[src/rtl/gray_seq_pkg.sv]
// Shared definitions for the Gray-code run-length sequencer:
// FSM state encoding and the binary-to-Gray conversion helper.
package gray_seq_pkg;

    localparam logic [1:0] ST_IDLE = 2'b00;
    localparam logic [1:0] ST_RUN  = 2'b01;
    localparam logic [1:0] ST_HOLD = 2'b10;
    localparam logic [1:0] ST_DONE = 2'b11;

    // Widest counter the helper supports; callers cast to their own width.
    localparam int GRAY_MAX_W = 32;

    function automatic logic [GRAY_MAX_W-1:0] bin2gray(input logic [GRAY_MAX_W-1:0] bin);
        return bin ^ (bin >> 1);
    endfunction

endpackage

[src/rtl/gray_seq_core.sv]
// Gray counter datapath: binary count, its registered Gray code and a
// one-cycle wrap pulse. clr forces the count to zero; en performs one advance.
// Optional feature macro: GRAY_SEQ_DOWN_EN (adds dir, 1 = count down).
module gray_seq_core
    import gray_seq_pkg::*;
#(
    parameter int WIDTH = 4
) (
    input  logic             clk,
    input  logic             rst,
    input  logic             clr,
    input  logic             en,
`ifdef GRAY_SEQ_DOWN_EN
    input  logic             dir,
`endif
    output logic [WIDTH-1:0] bin,
    output logic [WIDTH-1:0] gray,
    output logic             wrap_pulse
);

    logic [WIDTH-1:0] bin_q,  bin_d;
    logic [WIDTH-1:0] gray_q, gray_d;
    logic             wrap_q, wrap_d;
    logic             down;

`ifdef GRAY_SEQ_DOWN_EN
    assign down = dir;
`else
    assign down = 1'b0;
`endif

    // Next count: clear wins over advance; wrap flags the max<->0 crossing.
    always_comb begin
        bin_d  = bin_q;
        wrap_d = 1'b0;
        if (clr) begin
            bin_d = '0;
        end else if (en) begin
            if (down) begin
                bin_d  = bin_q - WIDTH'(1);
                wrap_d = (bin_q == '0);
            end else begin
                bin_d  = bin_q + WIDTH'(1);
                wrap_d = (bin_q == {WIDTH{1'b1}});
            end
        end
        gray_d = WIDTH'(bin2gray(GRAY_MAX_W'(bin_d)));
    end

    // Count, Gray code and wrap pulse all register together.
    always_ff @(posedge clk or posedge rst) begin
        if (rst) begin
            bin_q  <= '0;
            gray_q <= '0;
            wrap_q <= 1'b0;
        end else begin
            bin_q  <= bin_d;
            gray_q <= gray_d;
            wrap_q <= wrap_d;
        end
    end

    assign bin        = bin_q;
    assign gray       = gray_q;
    assign wrap_pulse = wrap_q;

endmodule

[src/rtl/gray_seq_ctrl.sv]
// Run-length sequencer: advances a Gray counter exactly run_len times,
// with stop/pause control, busy status and done/wrap pulses.
// Optional feature macro: GRAY_SEQ_DOWN_EN (adds dir input for down-counting).
module gray_seq_ctrl
    import gray_seq_pkg::*;
#(
    parameter int WIDTH = 4,
    parameter int LEN_W = 8
) (
    input  logic             clk,
    input  logic             rst,
    input  logic             start,
    input  logic             stop,
    input  logic             pause,
`ifdef GRAY_SEQ_DOWN_EN
    input  logic             dir,
`endif
    input  logic [LEN_W-1:0] run_len,
    output logic [WIDTH-1:0] gray_out,
    output logic [WIDTH-1:0] bin_out,
    output logic             busy,
    output logic             done,
    output logic             wrap
);

    logic [1:0]       state_q, state_d;
    logic [LEN_W-1:0] remaining_q, remaining_d;
    logic             clr;
    logic             en;

    // FSM and run-length bookkeeping; stop beats pause beats advance.
    always_comb begin
        state_d     = state_q;
        remaining_d = remaining_q;
        clr         = 1'b0;
        en          = 1'b0;
        case (state_q)
            ST_IDLE: begin
                if (start) begin
                    clr         = 1'b1;
                    remaining_d = run_len;
                    state_d     = (run_len == '0) ? ST_DONE : ST_RUN;
                end
            end
            ST_RUN: begin
                if (stop) begin
                    state_d = ST_IDLE;
                end else if (pause) begin
                    state_d = ST_HOLD;
                end else begin
                    en          = 1'b1;
                    remaining_d = remaining_q - LEN_W'(1);
                    if (remaining_q == LEN_W'(1)) begin
                        state_d = ST_DONE;
                    end
                end
            end
            ST_HOLD: begin
                // Leaving HOLD costs one edge; advancing resumes from RUN.
                if (stop) begin
                    state_d = ST_IDLE;
                end else if (!pause) begin
                    state_d = ST_RUN;
                end
            end
            ST_DONE: begin
                state_d = ST_IDLE;
            end
            default: begin
                state_d = ST_IDLE;
            end
        endcase
    end

    // Controller state registers.
    always_ff @(posedge clk or posedge rst) begin
        if (rst) begin
            state_q     <= ST_IDLE;
            remaining_q <= '0;
        end else begin
            state_q     <= state_d;
            remaining_q <= remaining_d;
        end
    end

    gray_seq_core #(
        .WIDTH(WIDTH)
    ) u_core (
        .clk       (clk),
        .rst       (rst),
        .clr       (clr),
        .en        (en),
`ifdef GRAY_SEQ_DOWN_EN
        .dir       (dir),
`endif
        .bin       (bin_out),
        .gray      (gray_out),
        .wrap_pulse(wrap)
    );

    assign busy = (state_q == ST_RUN) || (state_q == ST_HOLD);
    assign done = (state_q == ST_DONE);

endmodule

[config.mk]
export PLATFORM = ihp-sg13g2
export DESIGN_NAME = gray_seq_ctrl
export DESIGN_NICKNAME = d
export VERILOG_FILES = /design/src/rtl/gray_seq_pkg.sv /design/src/rtl/gray_seq_core.sv /design/src/rtl/gray_seq_ctrl.sv
export SDC_FILE = /design/constraint.sdc
export NUM_CORES = 1
export LEC_CHECK = 0
export ABC_CLOCK_PERIOD_IN_PS = 1900
export BUFFER_PORTS_ARGS = -buffer_cell sg13g2_buf_2
export CAP_MARGIN = 20
export CORE_MARGIN = 20
export CORE_UTILIZATION = 35
export CTS_CLUSTER_DIAMETER = 50
export DETAILED_ROUTE_END_ITERATION = 10
export PLACE_DENSITY = 0.57
export REMOVE_ABC_BUFFERS = 1
export SLEW_MARGIN = 20
export SYNTH_ARGS = -nofsm -noshare
export SYNTH_HDL_FRONTEND = slang
export SYNTH_SLANG_ARGS = --single-unit
[constraint.sdc]
create_clock -name clk -period 1.9 [get_ports clk]
set_input_delay 0.285 -clock clk [delete_from_list [all_inputs] [get_ports clk]]
set_output_delay 0.285 -clock clk [all_outputs]
set_load 0.02 [all_outputs]
==> key figures, run 1 <==
Timing
  • Max-fanout violation count: 0
  • Hold Vio Cnt, Final: 0
  • Worst Clk Skew: 6.662 ps
  • WHS: 257.9 ps
  • Setup violations, final: 0
  • Max_slew headroom: 0.8679
  • Worst Tran Pin Value: 331.3 ps
  • Max Freq: 0.8499 GHz
  • Max Slew Vio Count: 0
  • Final setup TNS: 0 ps
  • RSZ-0062 raised after global routing: false
  • Tmin final: 1177 ps
  • Tcrit/Tclk final: 0.6193

Pwr
  • P_sw: 0.0002850 W
  • Gate power share: 0.206
  • Cell Pwr Density: 499.6 nW/um2
  • Seq pwr share: 0.627
  • Clock network power share: 0.168
  • Net Sw Frac: 0.2594
  • Peak supply drop: 3192 uV
  • Leak: 204.5 nW
  • Int Power: 0.0008135 W

Synthesis
  • Cell taking the most area after synthesis: dfrbpq_1
  • Cell area after synthesis: 1950 um2
  • Distinct cells, synth: 28
  • Post-synthesis register bit count: 18
  • Seq/Total Area, Yosys: 0.4522
  • Synth warn: 1
  • Synth area leaders: dfrbpq_1, nand3_1, o21ai_1
  • Cells after Synth: 125
  • Synth Flop Type: dfrbpq_1
  • Top cell type's share of synthesized area: 0.4522
  • Mapped Avg Cell Area: 15.60 um2

Route
  • Via-per-instance ratio: 6.321
  • Post-DR wirelength/cell: 25.10 um
  • Final WL: 3.916 mm
  • Post-DRT Antenna Nets: 0
  • Vias: 986
  • DR iter-0 viols: 63
  • Residual DRC: 0
  • Pre-antenna DRT Iters: 4

Worst setup path
  • CP arrival: 890 ps
  • Reg2reg start: state_q[0]
  • CP peak stage delay: 240 ps
  • CP cell instances: inv_1 > buf_1 > nor2_1 > buf_2
  • Delay-heaviest family, CP: buffers and inverters
  • Critical Path Sink: done
  • Stages on the worst setup path: 4
  • CP required: 1620 ps
  • Element type at the critical path start: flop
  • WP buf/inv: 3
  • CP max FO: 8
  • Setup slack, reg-to-reg: 730 ps
  • CP startpoint: state_q[1]
  • CP endpoint kind: primary output
  • Reg2Reg Capture Point: u_core.bin[3]
  • CP max stage cell: dfrbpq_1
  • WS Path Type: reg -> out
  • FF-to-FF path depth: 5

Outcome
  • Status: completed

Worst hold path
  • Min-Delay Path Class: in -> reg

Placement
  • Post-DP HPWL: 3.143 mm
  • Port Buffers: 23
  • GPL Wtd Cong: 0.4991

Global route
  • Global-route wire length before repair: 6.076 mm
  • Vias in the first global route: 980
  • Initial antenna violation count: 0
  • Gr usage total: 0.04413
  • Global route overflow: 0
  • Largest net degree at the start of global routing: 9

Clocking
  • # resized after CTS: 0
  • CTS Hold Buffers Added: 0
  • CTS buffer count: 5
  • Post-CTS Setup Repair Bufs: 0
  • CTS tree: done
  • CTS H-tree lvls: 2
  • CTS max path bufs: 2
  • Reg clk slew, reported paths: 40 ps
  • Worst skew pair latency: 190 ps
  • Clk Tree Root Cell: buf_4
  • Clock sink total: 18

Floorplanning
  • Die Height: 114.7 um
  • Row count: 19
  • Starting density of the core: 0.3650
  • Tap Cells: 0
  • Die Width: 114.7 um
  • IO Pins: 24
  • Die Footprint: 13140 um2
  • CORE AREA: 5343 um2

Finish
  • Share of layout cells above drive strength 1: 0.2115
  • Synth-to-layout area growth: 12.74%
  • Ant diodes: 0
  • Nets@finish: 169

Job
  • MaxCap Viol Count: 0
## sequential cells by signal, summed over array words and instances, names as in the netlist
signal             count
state_q                2
u_core.bin             4
remaining_q            8
u_core.gray            3
u_core.wrap_pulse      1
## cells in the mapped netlist (2+ instances only)
library cell / count
dfrbpq_1: 18
inv_1: 14
nand3_1: 12
o21ai_1: 12
a22oi_1: 8
nor2_1: 8
nand4_1: 7
a21oi_1: 5
xnor2_1: 4
and2_1: 3
and3_1: 3
buf_1: 3
buf_8: 3
nand2_1: 3
nor3_1: 3
nor4_1: 3
a21o_1: 2
nor3_2: 2
or3_1: 2
xor2_1: 2
## cell type report
type,count,area (um2)
clock buffers,5,72.58
inverters,14,76.20
clock inverters,2,10.89
flip-flops and latches,18,881.8
repair buffers,31,266.7
multi-input cells,86,890.9
fillers,351,3144
## power by group through the flow
| stage | Sequential, W | Clock (W) | Combinational (W) |
|---|---|---|---|
| floorplan | 0.000683 | 0 | 0.000145 |
| global placement | 0.000694 | 0 | 0.000220 |
| detailed placement | 0.000694 | 0 | 0.000225 |
| CTS | 0.000688 | 0.000191 | 0.000227 |
| global route | 0.000698 | 0.000208 | 0.000252 |
| finish | 0.000688 | 0.000184 | 0.000226 |
## cell families after synthesis
group / share of synthesized area
XOR/XNOR: 0.04466
AO/OA/AOI/OAI: 0.1366
flip-flops: 0.4522
multiplexers: 0.01023
AND/OR/NAND/NOR: 0.2652
buffers and inverters: 0.09118
## stage by stage
step                  util  setup slack, ps  area [um2]  total power (W)  instances
finish              0.4115            723.4        2199         0.001099        156
global route        0.4115            639.2        2199         0.001157        156
CTS                 0.4115            706.5        2199         0.001106        156
detailed placement  0.3959            764.1        2116        0.0009187        149
global placement    0.3959            794.5        2116        0.0009143        149
floorplan                -            796.5        1849        0.0008280        118
## cell usage in the layout, fill, tap and decap left out, types with 4 or more instances in the layout
master	count
inv_1	16
buf_1	8
xnor2_1	4
o21ai_1	12
nand3_1	12
a22oi_1	8
buf_2	23
a21oi_1	5
buf_4	5
nor2_1	8
nand4_1	7
dfrbpq_1	18
## how the worst min path moves through the flow
stage / end / slack, ps / depth (start not counted) / from
final: state_q[1] / 260 / 2 / stop
after global routing: state_q[1] / 250 / 2 / stop
after CTS: state_q[1] / 250 / 2 / stop
after detailed placement: remaining_q[7] / 300 / 2 / remaining_q[7]
after global placement: remaining_q[7] / 290 / 2 / remaining_q[7]
after floorplan: remaining_q[7] / 270 / 2 / remaining_q[7]
## metal layers
layer | global-route usage | wire length, um
Metal5 | 0 | 0
Metal4 | 0.0007499 | 131
Metal3 | 0.07046 | 1742
Metal2 | 0.1102 | 2042
(Power assumes the default switching activity.)
==> run 2, diff against run 1 <==
- ABC_CLOCK_PERIOD_IN_PS: 1900 -> 1100
- clock period: 1.9 -> 1.1 ns (I/O delays scaled with it)
==> key figures, run 2 (synthesis gave the netlist of run 1 again) <==
Global route
  • Global route overflow: 0
  • Routing usage on Metal4: 0
  • Most used routing layer: Metal2
  • Metal3 GRT Util: 0.07244
  • Largest net degree at the start of global routing: 9
  • Vias in the first global route: 998
  • Global-route wire length before repair: 6.127 mm
  • Initial antenna violation count: 0
  • Gr usage total: 0.04356
  • Grt Metal2 use: 0.1057

Worst setup path
  • CP arrival: 830 ps
  • Reg2Reg Capture Point: remaining_q[4]
  • Delay-heaviest family, CP: buffers and inverters
  • Element type at the critical path start: flop
  • Setup slack, reg-to-reg: 120 ps
  • CP cell instances: buf_1 > xor2_1 > buf_2
  • Stages on the worst setup path: 3
  • CP peak stage delay: 190 ps
  • CP required: 940 ps
  • CP max FO: 6
  • FF-to-FF path depth: 5
  • WP buf/inv: 2
  • WS Path Type: reg -> out
  • Reg2reg start: state_q[0]
  • CP endpoint kind: primary output
  • CP max stage cell: dfrbpq_1

Pwr
  • Gate power share: 0.222
  • P_sw: 0.0005070 W
  • Peak supply drop: 4118 uV
  • Int Power: 0.001420 W
  • Leak: 197.1 nW
  • Clock network power share: 0.171
  • Cell Pwr Density: 855.4 nW/um2
  • Seq pwr share: 0.607
  • Net Sw Frac: 0.2630

Outcome
  • Status: completed

Clocking
  • Clk Tree Root Cell: buf_4
  • Post-CTS Setup Repair Bufs: 0
  • # resized after CTS: 0
  • CTS H-tree lvls: 2
  • Reg clk slew, reported paths: 40 ps
  • CTS tree: done
  • CTS Hold Buffers Added: 0
  • CTS max path bufs: 2
  • Clock sink total: 18
  • Worst skew pair latency: 190 ps
  • CTS buffer count: 5

Timing
  • Max-fanout violation count: 0
  • Worst Tran Pin Value: 276.5 ps
  • Setup violations, final: 0
  • Setup WS post-layout: 102.3 ps
  • WHS: 140.8 ps
  • Tmin final: 997.7 ps
  • Max Freq: 1.002 GHz
  • Max Slew Vio Count: 0
  • Hold Vio Cnt, Final: 0
  • RSZ-0062 raised after global routing: false
  • Tcrit/Tclk final: 0.9070
  • Final setup TNS: 0 ps
  • Worst Clk Skew: 7.082 ps
  • Max_slew headroom: 0.8897

Worst hold path
  • Hold path depth: 2
  • Hold Crit Start: stop
  • Worst hold path endpoint: state_q[1]
  • Min-Delay Path Class: in -> reg

Floorplanning
  • Die Height: 114.7 um
  • IO Pins: 24
  • Die Width: 114.7 um
  • Die Footprint: 13140 um2
  • Row count: 19
  • Starting density of the core: 0.3650
  • Tap Cells: 0
  • CORE AREA: 5343 um2

Finish
  • Final core occ: 0.4217
  • Most flop-heavy register: remaining_q
  • Ant diodes: 0
  • Share of layout cells above drive strength 1: 0.2147
  • Nets@finish: 176
  • Synth-to-layout area growth: 15.53%
  • Commonest cells after routing, fill and taps aside: buf_2, dfrbpq_1, inv_1
  • Max reg flops: 8
  • Commonest non-fill, non-tap cell in the layout: buf_2

Placement
  • DP Worst Slack: 108.1 ps
  • GPL Wtd Cong: 0.4955
  • Port Buffers: 23
  • Post-DP HPWL: 3.102 mm

Route
  • Post-DR wirelength/cell: 24.25 um
  • Via-per-instance ratio: 6.294
  • Post-DRT Antenna Nets: 0
  • Final WL: 3.953 mm
  • DR iter-0 viols: 55
  • Residual DRC: 0
  • Pre-antenna DRT Iters: 4
  • Vias: 1026

Job
  • MaxCap Viol Count: 0
[run 2: power by group through the flow]
stage	sequential, W	combinational (W)	clock (W)
4_1_cts	0.00117	0.000423	0.000338
3_5_place_dp	0.00118	0.000422	0
2_1_floorplan	0.00118	0.000250	0
6_report	0.00117	0.000428	0.000330
5_1_grt	0.00119	0.000472	0.000361
3_3_place_gp	0.00118	0.000415	0
[run 2: worst register-to-register path, stage by stage (launching register included)]
cell and delay, ps:
dfrbpq_1 190, buf_1 150, mux2_2 160, buf_1 140, nand3_1 110, a22oi_1 100
[run 2: how the worst max path moves through the flow]
stage | start | slack (ps) | to
global route | state_q[1] | 10 | done
floorplan | state_q[0] | -3 | u_core.gray[1]
finish | state_q[0] | 100 | busy
global placement | stop | 140 | remaining_q[3]
detailed placement | stop | 110 | remaining_q[4]
CTS | state_q[0] | 20 | busy
[run 2: cell type report]
type / instances / area (um2)
clock buffers: 5 / 72.58
clock inverters: 2 / 10.89
fillers: 365 / 3090
inverters: 14 / 76.20
multi-input cells: 86 / 890.9
flip-flops and latches: 18 / 881.8
repair buffers: 38 / 321.1
[run 2: layer usage]
layer	part of all wire	wire (um)
Metal3	0.47	1844
Metal5	0	0
Metal2	0.51	2026
Metal4	0.020	81
[run 2: stage by stage]
stage,instances,cell area (um2),total power [W]
final,163,2253,0.001928
after global routing,163,2253,0.002019
after CTS,162,2246,0.001929
after detailed placement,155,2163,0.001598
after global placement,155,2163,0.001594
after floorplan,118,1849,0.001430
==> run 3, diff against run 2 <==
- CORE_ASPECT_RATIO: default -> 0.9
==> key figures, run 3 (synthesis gave the netlist of run 1 again) <==
Route
  • Residual DRC: 0
  • DRT Metal2 WL: 2.237 mm
  • DR iter-0 viols: 91
  • Pre-antenna DRT Iters: 4
  • Post-DRT Antenna Nets: 0
  • Metal4 routed WL: 43 um
  • Final WL: 3.909 mm
  • DR WL Metal3: 1.628 mm
  • Post-DR wirelength/cell: 24.13 um
  • Vias: 998
  • Via-per-instance ratio: 6.160

Finish
  • Share of layout cells above drive strength 1: 0.2099
  • Most flop-heavy register: remaining_q
  • Commonest non-fill, non-tap cell in the layout: buf_2
  • Fin cells: 162
  • Final instance area: 2244 um2
  • Fillers: 347
  • Synth-to-layout area growth: 15.07%
  • Max reg flops: 8
  • Commonest cells after routing, fill and taps aside: buf_2, dfrbpq_1, inv_1
  • Nets@finish: 175
  • Ant diodes: 0

Placement
  • Post-DP HPWL: 3.047 mm
  • GPL Wtd Cong: 0.4814
  • DP Worst Slack: 125.4 ps
  • Placed cell count: 155
  • Area after DPL: 2161 um2
  • Port Buffers: 23

Timing
  • Tcrit/Tclk final: 0.9185
  • Worst Tran Pin Value: 238.4 ps
  • Tmin final: 1010 ps
  • Max-fanout violation count: 0
  • Hold Vio Cnt, Final: 0
  • Final setup TNS: 0 ps
  • Max Slew Vio Count: 0
  • WHS: 124.3 ps
  • Worst Clk Skew: 8.495 ps
  • RSZ-0062 raised after global routing: false
  • Max Freq: 0.9897 GHz
  • Setup violations, final: 0
  • Setup WS post-layout: 89.60 ps
  • Max_slew headroom: 0.9049

Outcome
  • Status: completed

Worst hold path
  • Hold Crit Start: stop
  • Min-Delay Path Class: in -> reg
  • Worst hold path endpoint: state_q[1]
  • Hold path depth: 2

Global route
  • Global route overflow: 0
  • Vias in the first global route: 1049
  • Metal3 GRT Util: 0.06699
  • Most used routing layer: Metal2
  • Largest net degree at the start of global routing: 9
  • Global-route wire length before repair: 6.451 mm
  • Initial antenna violation count: 0
  • Gr usage total: 0.04416
  • Routing usage on Metal4: 0
  • Grt Metal2 use: 0.1158

Pwr
  • Clock network power share: 0.171
  • Leak: 200.5 nW
  • Cell Pwr Density: 854.3 nW/um2
  • Int Power: 0.001418 W
  • Gate power share: 0.219
  • Peak supply drop: 5000 uV
  • P_sw: 0.0004991 W
  • Net Sw Frac: 0.2603
  • Seq pwr share: 0.610

Worst setup path
  • CP required: 1160 ps
  • Setup slack, reg-to-reg: 90 ps
  • WS Path Type: reg -> reg
  • FF-to-FF path depth: 5
  • Reg2reg start: state_q[0]
  • CP arrival: 1070 ps
  • CP max FO: 8
  • CP endpoint kind: flop
  • Reg2Reg Capture Point: remaining_q[5]
  • Element type at the critical path start: flop

Floorplanning
  • Row count: 18
  • CORE AREA: 5323 um2
  • Die Footprint: 13150 um2
  • Die Width: 118.7 um
  • Tap Cells: 0
  • Starting density of the core: 0.3664
  • IO Pins: 24
  • Die Height: 110.8 um

Clocking
  • Worst skew pair latency: 190 ps
  • CTS tree: done
  • Clk Tree Root Cell: buf_4
  • # resized after CTS: 0
  • Reg clk slew, reported paths: 40 ps
  • Post-CTS Setup Repair Bufs: 0
  • CTS buffer count: 5
  • Clock sink total: 18
  • CTS H-tree lvls: 2
  • CTS max path bufs: 2
  • CTS Hold Buffers Added: 0

Job
  • MaxCap Viol Count: 0
-- run 3: cell types whose count changed in the layout (fill, tap and decap cells not counted), sizes merged --
| cell | delta |
|---|---|
| buf | -1 |
-- run 3: through the flow --
| stage | total power (W) | utilization |
|---|---|---|
| 6_report | 0.001917 | 0.4216 |
| 5_1_grt | 0.002022 | 0.4216 |
| 4_1_cts | 0.001926 | 0.4216 |
| 3_5_place_dp | 0.001597 | 0.4059 |
| 3_3_place_gp | 0.001593 | 0.4059 |
| 2_1_floorplan | 0.001430 | - |
-- run 3: how the worst max path moves through the flow --
stage / startpoint / end / slack (ps)
final: state_q[0] / remaining_q[5] / 90
after global placement: stop / remaining_q[3] / 140
after CTS: state_q[1] / done / 90
after global routing: state_q[0] / remaining_q[5] / 3
after floorplan: state_q[0] / u_core.gray[1] / -3
after detailed placement: stop / remaining_q[5] / 130
-- run 3: layer usage --
layer,vias up,share of wire
Metal4,0,0.011
Metal2,456,0.57
Metal3,14,0.42
Metal1,528,-
Metal5,-,0
-- run 3: power groups by stage --
stage                     registers, W  logic [W]  clock network, W
after floorplan                0.00118   0.000250                 0
after global placement         0.00118   0.000415                 0
after detailed placement       0.00118   0.000418                 0
after CTS                      0.00117   0.000421          0.000336
after global routing           0.00118   0.000473          0.000367
final                          0.00117   0.000419          0.000329
-- run 3: layout make-up --
class | instances | area [um2] | share of cell area
Clock buffer | 5 | 72.58 | 0.03234
Clock inverter | 2 | 10.89 | 0.004850
Inverter | 14 | 76.20 | 0.03395
Multi-Input combinational cell | 86 | 890.9 | 0.3969
Sequential cell | 18 | 881.8 | 0.3929
Timing Repair Buffer | 37 | 312.1 | 0.1390
-- run 3: worst max-delay path: stages (launching register included) --
cell	delay, ps
dfrbpq_1	180
nor2b_2	190
buf_1	190
nand4_1	140
o21ai_1	70
a22oi_1	90
